<file path="src/rtl/asin_deg_if.sv">
// -----------------------------------------------------------------------------
// asin_deg_if
//   Request/response bundle between the calculator datapath and the asin_deg
//   block.
//
//   Handshake (start/done/error):
//     - master raises start for one cycle with a valid; the block samples it
//       only while idle, and any start seen while busy is dropped.
//     - the block raises done for exactly one cycle when result is valid;
//       error is high in that same cycle for invalid operands and low at
//       all other times.
//     - result holds its value until the next completed operation.
//
//   Signals:
//     start  : one-cycle request (master -> block)
//     a      : IEEE754 single operand (master -> block)
//     result : IEEE754 single, arcsin(a) in degrees (block -> master)
//     error  : invalid-operand flag, qualified by done (block -> master)
//     done   : one-cycle completion pulse (block -> master)
// -----------------------------------------------------------------------------
interface asin_deg_if;
    logic        start;
    logic [31:0] a;
    logic [31:0] result;
    logic        error;
    logic        done;

    modport master (
        output start,
        output a,
        input  result,
        input  error,
        input  done
    );

    modport slave (
        input  start,
        input  a,
        output result,
        output error,
        output done
    );
endinterface

</file>
<file path="src/rtl/asin_deg.sv">
// -----------------------------------------------------------------------------
// asin_deg
//   arcsin of an IEEE754 single in [-1,1], returned in degrees as IEEE754.
//   Flow: unpack to signed fixed point, double-iteration arcsine CORDIC
//   (one iteration per cycle), radian-to-degree scaling, repack to float.
//
//   Ports:
//     clk         : rising-edge clock
//     rst         : synchronous, active-low reset
//     bus         : asin_deg_if.slave (start, a, result, error, done)
//     dbg_state_o : current FSM state encoding
//
//   Parameters:
//     ITER : CORDIC iterations (8..16)
//     FRAC : fraction bits of the internal fixed point; datapath is FRAC+4 wide
// -----------------------------------------------------------------------------
module asin_deg #(
    parameter int ITER = 14,
    parameter int FRAC = 16
) (
    input  logic       clk,
    input  logic       rst,
    asin_deg_if.slave  bus,
    output logic [2:0] dbg_state_o
);
    localparam int W  = FRAC + 4;    // CORDIC datapath width
    localparam int DW = FRAC + 12;   // degree value: sign + 7 integer bits + margin
    localparam int PW = W + 18;      // z * degree constant product width
    localparam int LW = $clog2(DW);

    localparam logic [31:0] NAN_Q  = 32'hFFC00000;
    localparam logic [31:0] POS_90 = 32'h42B40000;
    localparam logic [31:0] NEG_90 = 32'hC2B40000;
    localparam logic signed [W-1:0] ONE = {3'b000, 1'b1, {FRAC{1'b0}}};
    // 180/pi in Q6.10
    localparam logic signed [17:0] DEG_K = 18'sd58672;

    typedef enum logic [2:0] {
        S_IDLE   = 3'd0,
        S_UNPACK = 3'd1,
        S_CORDIC = 3'd2,
        S_SCALE  = 3'd3,
        S_PACK   = 3'd4,
        S_OUTPUT = 3'd5
    } state_t;

    state_t               state_q, state_d;
    logic [31:0]          a_q, a_d;
    logic signed [W-1:0]  x_q, x_d, y_q, y_d, z_q, z_d, t_q, t_d;
    logic [3:0]           iter_q, iter_d;
    logic signed [DW-1:0] deg_q, deg_d;
    logic [31:0]          res_q, res_d;      // staged answer awaiting OUTPUT
    logic                 err_q, err_d;
    logic [31:0]          result_q, result_d;
    logic                 error_q, error_d;
    logic                 done_q, done_d;

    // atan(2^-i) stored in Q30 and trimmed to FRAC fraction bits.
    function automatic logic signed [W-1:0] atan_rom(input logic [3:0] idx);
        logic [31:0] q30;
        case (idx)
            4'd0:    q30 = 32'd843314856;
            4'd1:    q30 = 32'd497837829;
            4'd2:    q30 = 32'd263043836;
            4'd3:    q30 = 32'd133525158;
            4'd4:    q30 = 32'd67021686;
            4'd5:    q30 = 32'd33543515;
            4'd6:    q30 = 32'd16775850;
            4'd7:    q30 = 32'd8388437;
            4'd8:    q30 = 32'd4194282;
            4'd9:    q30 = 32'd2097149;
            4'd10:   q30 = 32'd1048575;
            4'd11:   q30 = 32'd524287;
            4'd12:   q30 = 32'd262143;
            4'd13:   q30 = 32'd131071;
            4'd14:   q30 = 32'd65535;
            default: q30 = 32'd32767;
        endcase
        return W'(q30 >> (30 - FRAC));
    endfunction

    // ---------------- unpack datapath ----------------
    logic                 a_sign;
    logic [7:0]           a_exp;
    logic [22:0]          a_man;
    logic [7:0]           sh_amt;
    logic [23:0]          sig_sh;
    logic signed [W-1:0]  t0_mag, t0;

    assign a_sign = a_q[31];
    assign a_exp  = a_q[30:23];
    assign a_man  = a_q[22:0];

    always_comb begin
        // (1.m) is Q1.23; shifting by (127-e) aligns it, a further 23-FRAC
        // drops to FRAC fraction bits.
        sh_amt = 8'd127 - a_exp + 8'(23 - FRAC);
        sig_sh = {1'b1, a_man} >> sh_amt;
        t0_mag = W'(sig_sh);
        t0     = a_sign ? -t0_mag : t0_mag;
    end

    // ---------------- CORDIC step ----------------
    logic                 d_pos;
    logic signed [W-1:0]  xs0, ys0, x1, y1, xs1, ys1, x2, y2, ang, z_n, t_n;

    always_comb begin
        d_pos = ((y_q <= t_q) == !x_q[W-1]);
        xs0   = x_q >>> iter_q;
        ys0   = y_q >>> iter_q;
        x1    = d_pos ? (x_q - ys0) : (x_q + ys0);
        y1    = d_pos ? (y_q + xs0) : (y_q - xs0);
        xs1   = x1 >>> iter_q;
        ys1   = y1 >>> iter_q;
        x2    = d_pos ? (x1 - ys1) : (x1 + ys1);
        y2    = d_pos ? (y1 + xs1) : (y1 - xs1);
        ang   = atan_rom(iter_q) <<< 1;
        z_n   = d_pos ? (z_q + ang) : (z_q - ang);
        // two rotations grow |(x,y)| by (1+2^-2i); track that in t
        t_n   = t_q + (t_q >>> {iter_q, 1'b0});
    end

    // ---------------- scale and pack ----------------
    logic signed [PW-1:0] prod;
    logic                 deg_neg;
    logic [DW-1:0]        deg_mag;
    logic [LW-1:0]        lead;
    logic [DW+22:0]       norm;
    logic [7:0]           pk_exp;
    logic [31:0]          packed_res;

    assign prod = z_q * DEG_K;

    always_comb begin
        deg_neg = deg_q[DW-1];
        deg_mag = deg_neg ? -deg_q : deg_q;
        lead    = '0;
        for (int i = 0; i < DW; i++) begin
            if (deg_mag[i]) lead = LW'(i);
        end
        // leading one lands on bit DW+22; the 23 bits below it are the mantissa
        norm       = {deg_mag, 23'b0} << (LW'(DW - 1) - lead);
        pk_exp     = 8'(lead) + 8'(127 - FRAC);
        packed_res = (deg_mag == '0) ? 32'h0000_0000
                                     : {deg_neg, pk_exp, norm[DW+21 -: 23]};
    end

    logic unused_bits;
    assign unused_bits = ^{prod[9:0], norm[DW+22], norm[DW-2:0]};

    // ---------------- next state ----------------
    always_comb begin
        state_d  = state_q;
        a_d      = a_q;
        x_d      = x_q;
        y_d      = y_q;
        z_d      = z_q;
        t_d      = t_q;
        iter_d   = iter_q;
        deg_d    = deg_q;
        res_d    = res_q;
        err_d    = err_q;
        result_d = result_q;
        error_d  = error_q;
        done_d   = done_q;

        case (state_q)
            S_IDLE: begin
                done_d  = 1'b0;
                error_d = 1'b0;
                // the idle cycle that retires a done pulse does not accept a
                // request, so a held start repeats every ITER+6 cycles
                if (bus.start && !done_q) begin
                    a_d     = bus.a;
                    state_d = S_UNPACK;
                end
            end
            S_UNPACK: begin
                if (a_exp == 8'hFF || a_exp > 8'd127 ||
                    (a_exp == 8'd127 && a_man != '0)) begin
                    res_d   = NAN_Q;
                    err_d   = 1'b1;
                    state_d = S_OUTPUT;
                end else if (a_exp == 8'd127) begin
                    res_d   = a_sign ? NEG_90 : POS_90;
                    err_d   = 1'b0;
                    state_d = S_OUTPUT;
                end else if (a_exp < 8'd112) begin
                    res_d   = 32'h0000_0000;
                    err_d   = 1'b0;
                    state_d = S_OUTPUT;
                end else begin
                    x_d     = ONE;
                    y_d     = '0;
                    z_d     = '0;
                    t_d     = t0;
                    iter_d  = '0;
                    err_d   = 1'b0;
                    state_d = S_CORDIC;
                end
            end
            S_CORDIC: begin
                x_d    = x2;
                y_d    = y2;
                z_d    = z_n;
                t_d    = t_n;
                iter_d = iter_q + 4'd1;
                if (iter_q == 4'(ITER - 1)) state_d = S_SCALE;
            end
            S_SCALE: begin
                deg_d   = prod[DW+9:10];
                state_d = S_PACK;
            end
            S_PACK: begin
                res_d   = packed_res;
                state_d = S_OUTPUT;
            end
            S_OUTPUT: begin
                result_d = res_q;
                error_d  = err_q;
                done_d   = 1'b1;
                state_d  = S_IDLE;
            end
            default: state_d = S_IDLE;
        endcase
    end

    always_ff @(posedge clk) begin
        if (!rst) begin
            state_q  <= S_IDLE;
            a_q      <= '0;
            x_q      <= '0;
            y_q      <= '0;
            z_q      <= '0;
            t_q      <= '0;
            iter_q   <= '0;
            deg_q    <= '0;
            res_q    <= '0;
            err_q    <= 1'b0;
            result_q <= '0;
            error_q  <= 1'b0;
            done_q   <= 1'b0;
        end else begin
            state_q  <= state_d;
            a_q      <= a_d;
            x_q      <= x_d;
            y_q      <= y_d;
            z_q      <= z_d;
            t_q      <= t_d;
            iter_q   <= iter_d;
            deg_q    <= deg_d;
            res_q    <= res_d;
            err_q    <= err_d;
            result_q <= result_d;
            error_q  <= error_d;
            done_q   <= done_d;
        end
    end

    assign bus.result  = result_q;
    assign bus.error   = error_q;
    assign bus.done    = done_q;
    assign dbg_state_o = state_q;
endmodule
</file>
<file path="src/flat_wrapper.sv">
// flat-port wrapper written by rule: the top's interface ports become plain ports
module asin_deg_flat 
#(
    parameter int ITER = 14,
    parameter int FRAC = 16
)
  (clk, rst, dbg_state_o, bus_start, bus_a, bus_result, bus_error, bus_done);
  asin_deg_if bus_i ();
  input  logic clk;
  input  logic rst;
  output logic [2:0] dbg_state_o;
  input wire logic [$bits(bus_i.start)-1:0] bus_start;
  input wire logic [$bits(bus_i.a)-1:0] bus_a;
  output wire logic [$bits(bus_i.result)-1:0] bus_result;
  output wire logic [$bits(bus_i.error)-1:0] bus_error;
  output wire logic [$bits(bus_i.done)-1:0] bus_done;
  assign bus_i.start = bus_start;
  assign bus_i.a = bus_a;
  assign bus_result = bus_i.result;
  assign bus_error = bus_i.error;
  assign bus_done = bus_i.done;
  asin_deg #(.ITER(ITER), .FRAC(FRAC)) u_core (.clk(clk), .rst(rst), .bus(bus_i), .dbg_state_o(dbg_state_o));
endmodule
</file>
<file path="config.mk">
export PLATFORM = ihp-sg13g2
export DESIGN_NAME = asin_deg_flat
export DESIGN_NICKNAME = d
export VERILOG_FILES = /design/src/rtl/asin_deg_if.sv /design/src/rtl/asin_deg.sv /design/src/flat_wrapper.sv
export SDC_FILE = /design/constraint.sdc
export NUM_CORES = 2
export LEC_CHECK = 0
export ABC_AREA = 1
export ABC_CLOCK_PERIOD_IN_PS = 8700
export BUFFER_PORTS_ARGS = -buffer_cell sg13g2_buf_2
export CORE_ASPECT_RATIO = 0.7
export CORE_MARGIN = 20
export CORE_UTILIZATION = 40
export CTS_CLUSTER_SIZE = 7
export DETAILED_ROUTE_END_ITERATION = 16
export SYNTH_ARGS = -nofsm -noshare
export SYNTH_HDL_FRONTEND = slang
export SYNTH_SLANG_ARGS = --single-unit
</file>
<file path="constraint.sdc">
create_clock -name clk -period 8.7 [get_ports clk]
set_clock_uncertainty 0.05 [all_clocks]
set_input_delay 0.87 -clock clk [delete_from_list [all_inputs] [get_ports clk]]
set_output_delay 0.87 -clock clk [all_outputs]
set_load 0.1 [all_outputs]
</file>
==> flow_metrics.py <==
metrics = {
    "run_status": {
        "status": "completed",
    },
    "sta": {
        "timing.hold.ws_ns": 0.233,
        "fin_ws_ns": 1.63,
        "clock.fmax_mhz": 141,
        "grt_setup_unrepaired": "false",
        "layout_min_cycle_time_ns": 7.07,
        "drv_fanout": 0,
        "setup_tns_ns": 0,
        "slew_viol_final": 0,
        "worst_slew_pin_slew_ns": 0.876,
        "hold_viol": 0,
        "relSlewSlack": 0.651,
        "setup_viol": 0,
        "finalCritPeriodShare": 0.813,
    },
    "setup_path": {
        "cp.required_ns": 8.80,
        "critPathTopFamily": "simple AND/OR/NAND/NOR gates",
        "startpoint_type": "flip-flop",
        "critPathMaxFanout": 8,
        "crit_buf_inv": 6,
        "max_stage_delay_ns": 0.31,
        "end_kind": "flip-flop",
        "crit_type": "reg -> reg",
        "critPathArrivalTime_ns": 7.18,
        "slowest_stage": "dfrbpq_1",
    },
    "yosys": {
        "synth_top_cell_by_area": "dfrbpq_1",
        "ys_seq_area_frac": 0.215,
        "yosys.area_share.simple": 0.329,
        "synth_comb_area_leader": "simple AND/OR/NAND/NOR gates",
        "synth_cells": 4601,
        "synth_cell_types": 41,
        "syn_avg_cell_area_sq_um": 11.2,
        "yosys_register_bits": 225,
        "synthMuxAreaShare": 0.00494,
        "synth_compound_area_frac": 0.207,
        "yosys_warnings": 1,
        "synth-xor-area-share": 0.113,
        "synth_ff_type": "dfrbpq_1",
        "syn_area_sq_um": 51400,
        "netlist.area_leader.share": 0.215,
        "synth.area.top_cells": "dfrbpq_1 (21%), nand2_1 (13%), a21oi_1 (8.6%)",
    },
    "route": {
        "routed_via_density": 5.89,
        "ant_nets": 0,
        "drt-metal2-wl_mm": 48.6,
        "drt_first_pass_iters": 5,
        "drc_errors": 0,
        "wl_per_cell_um": 24.1,
        "wl_metal4_mm": 3.04,
        "vias": 28900,
        "drtIter0Drc": 1256,
        "wl_metal3_mm": 66.3,
        "wl_mm": 118,
    },
    "final_layout": {
        "area_growth_pct": 4.84,
        "final_common_cell": "nand2_1",
        "layout_common_cells": "nand2_1 (925), a21oi_1 (485), o21ai_1 (477), inv_1 (463), nor2_1 (347)",
        "utilization": 0.427,
        "drive_above_1_share": 0.0637,
        "diodes": 0,
        "fill_cells": 8338,
        "nets": 4938,
        "ff_latch_area_sq_um": 11000,
        "multi_input_area_sq_um": 33600,
    },
    "clock_tree": {
        "cts_made_buffers": 42,
        "postCtsSetupBuffers": 0,
        "cts_buffer_depth": 3,
        "cts_resized": 0,
        "tritoncts": "built",
        "clk_pin_slew_ns": 0.03,
        "clock-sinks": 225,
        "htreeDepth": 3,
        "cts_root_buffer": "buf_16",
        "hold_buffers": 0,
        "clock_latency_ns": 0.28,
    },
    "power": {
        "p_switching_w": 0.000692,
        "swShare": 0.223,
        "power.leakage_nw": 4690,
        "internal_power_w": 0.00240,
        "ir_drop_v": 0.00190,
        "p_clk_frac": 0.396,
        "seq_power_share": 0.470,
        "comb_power_share": 0.133,
        "power_density_nw_per_um2": 57.5,
    },
    "grt": {
        "track_usage": 0.0940,
        "grt_max_degree": 9,
        "grt-ovfl-total": 0,
        "antenna_found_initial": 0,
        "grt_pass1_vias": 29400,
        "grt_first_pass_wirelength_mm": 183,
    },
    "hold_path": {
        "min_path_type": "reg -> reg",
    },
    "die": {
        "die_h_um": 340,
        "dieWidth_um": 468,
        "core_area_sq_um": 126000,
        "fp-row-count": 78,
        "dieArea_sq_um": 159000,
        "tap_cells": 0,
        "start_util": 0.407,
        "io_pins": 72,
    },
    "placed_design": {
        "finalWeightedCongestion": 0.542,
        "hpwl_mm": 99.4,
        "post-place-ws_ns": 1.88,
        "port_buffers": 71,
    },
    "flow_run": {
        "drv_cap": 0,
    },
}
## sequential cells by signal (all words and copies together) (netlist names)
name,flops
u_core.z_q,19
u_core.deg_q,26
u_core.bus.done,1
u_core.dbg_state_o,3
u_core.t_q,20
u_core.a_q,32
u_core.res_q,31
u_core.bus.result,31
u_core.x_q,20
u_core.bus.error,1
u_core.iter_q,4
u_core.y_q,20
u_core.ang,16
u_core.err_q,1
## through the flow
| step | area [sq um] | cells | total power, W |
|---|---|---|---|
| after floorplan | 53000 | 4825 | 0.00178 |
| after global placement | 51600 | 4859 | 0.00187 |
| after detailed placement | 51600 | 4859 | 0.00187 |
| after CTS | 53900 | 4910 | 0.00311 |
| after global routing | 53900 | 4910 | 0.00320 |
| final | 53900 | 4910 | 0.00310 |
## cell type report
type,count,area share
inverters,484,0.0500
clock buffers,50,0.0421
repair buffers,345,0.0489
multi-input cells,3580,0.624
tie cells,225,0.0303
clock inverters,1,0.000101
flip-flops and latches,225,0.205
## Yosys cell counts (28+ instances only)
master and instances:
nand2_1 925, a21oi_1 485, o21ai_1 477, inv_1 462, nor2_1 347, xnor2_1 232
nand3_1 231, dfrbpq_1 225, buf_1 198, xor2_1 167, nand2b_1 155, nand2_2 96
nor2b_1 64, a21o_1 63, and2_1 57, a22oi_1 49, nand3b_1 37, nor3_1 36
buf_2 33, a221oi_1 31, buf_8 31, buf_16 28, nand2b_2 28
## power by group through the flow
stage	registers [W]	logic, W	clock network (W)
2_1_floorplan	0.00150	0.000285	0
3_5_place_dp	0.00147	0.000406	0
4_1_cts	0.00146	0.000408	0.00124
3_3_place_gp	0.00147	0.000402	0
6_report	0.00146	0.000413	0.00123
5_1_grt	0.00146	0.000457	0.00128
## tightest hold or removal path: stages, from the launching register on
cell and delay [ns]:
dfrbpq_1 0.17, inv_1 0.03, a21oi_1 0.05
## path summary, 6_finish.rpt
| path | startpoint | end | slack, ns | depth (start not counted) |
|---|---|---|---|---|
| setup / recovery | u_core.iter_q[0]$_SDFFE_PN0P_ | u_core.x_q[19]$_SDFFE_PN0P_ | 1.63 | 57 |
| hold / removal | u_core.bus.result[5]$_SDFFE_PN0P_ | u_core.bus.result[5]$_SDFFE_PN0P_ | 0.23 | 2 |
| setup reg to reg | u_core.iter_q[0]$_SDFFE_PN0P_ | u_core.x_q[19]$_SDFFE_PN0P_ | 1.63 | 57 |
| hold reg to reg | u_core.bus.result[5]$_SDFFE_PN0P_ | u_core.bus.result[5]$_SDFFE_PN0P_ | 0.23 | 2 |
## routing by layer
layer | share of wire | vias up | global-route usage
Metal1 | - | 15300 | -
Metal2 | 0.41 | 13000 | 0.175
Metal4 | 0.026 | 41 | 0.000208
Metal5 | 0.0035 | - | 0
Metal3 | 0.56 | 615 | 0.197
## kinds of logic after synthesis
group | after synthesis
compound gates | 1115
other cells | 1
buf+inv | 795
xor+xnor | 399
flops | 225
simple gates | 2052
mux | 14
Note: power is estimated with default switching activity, not from simulation.
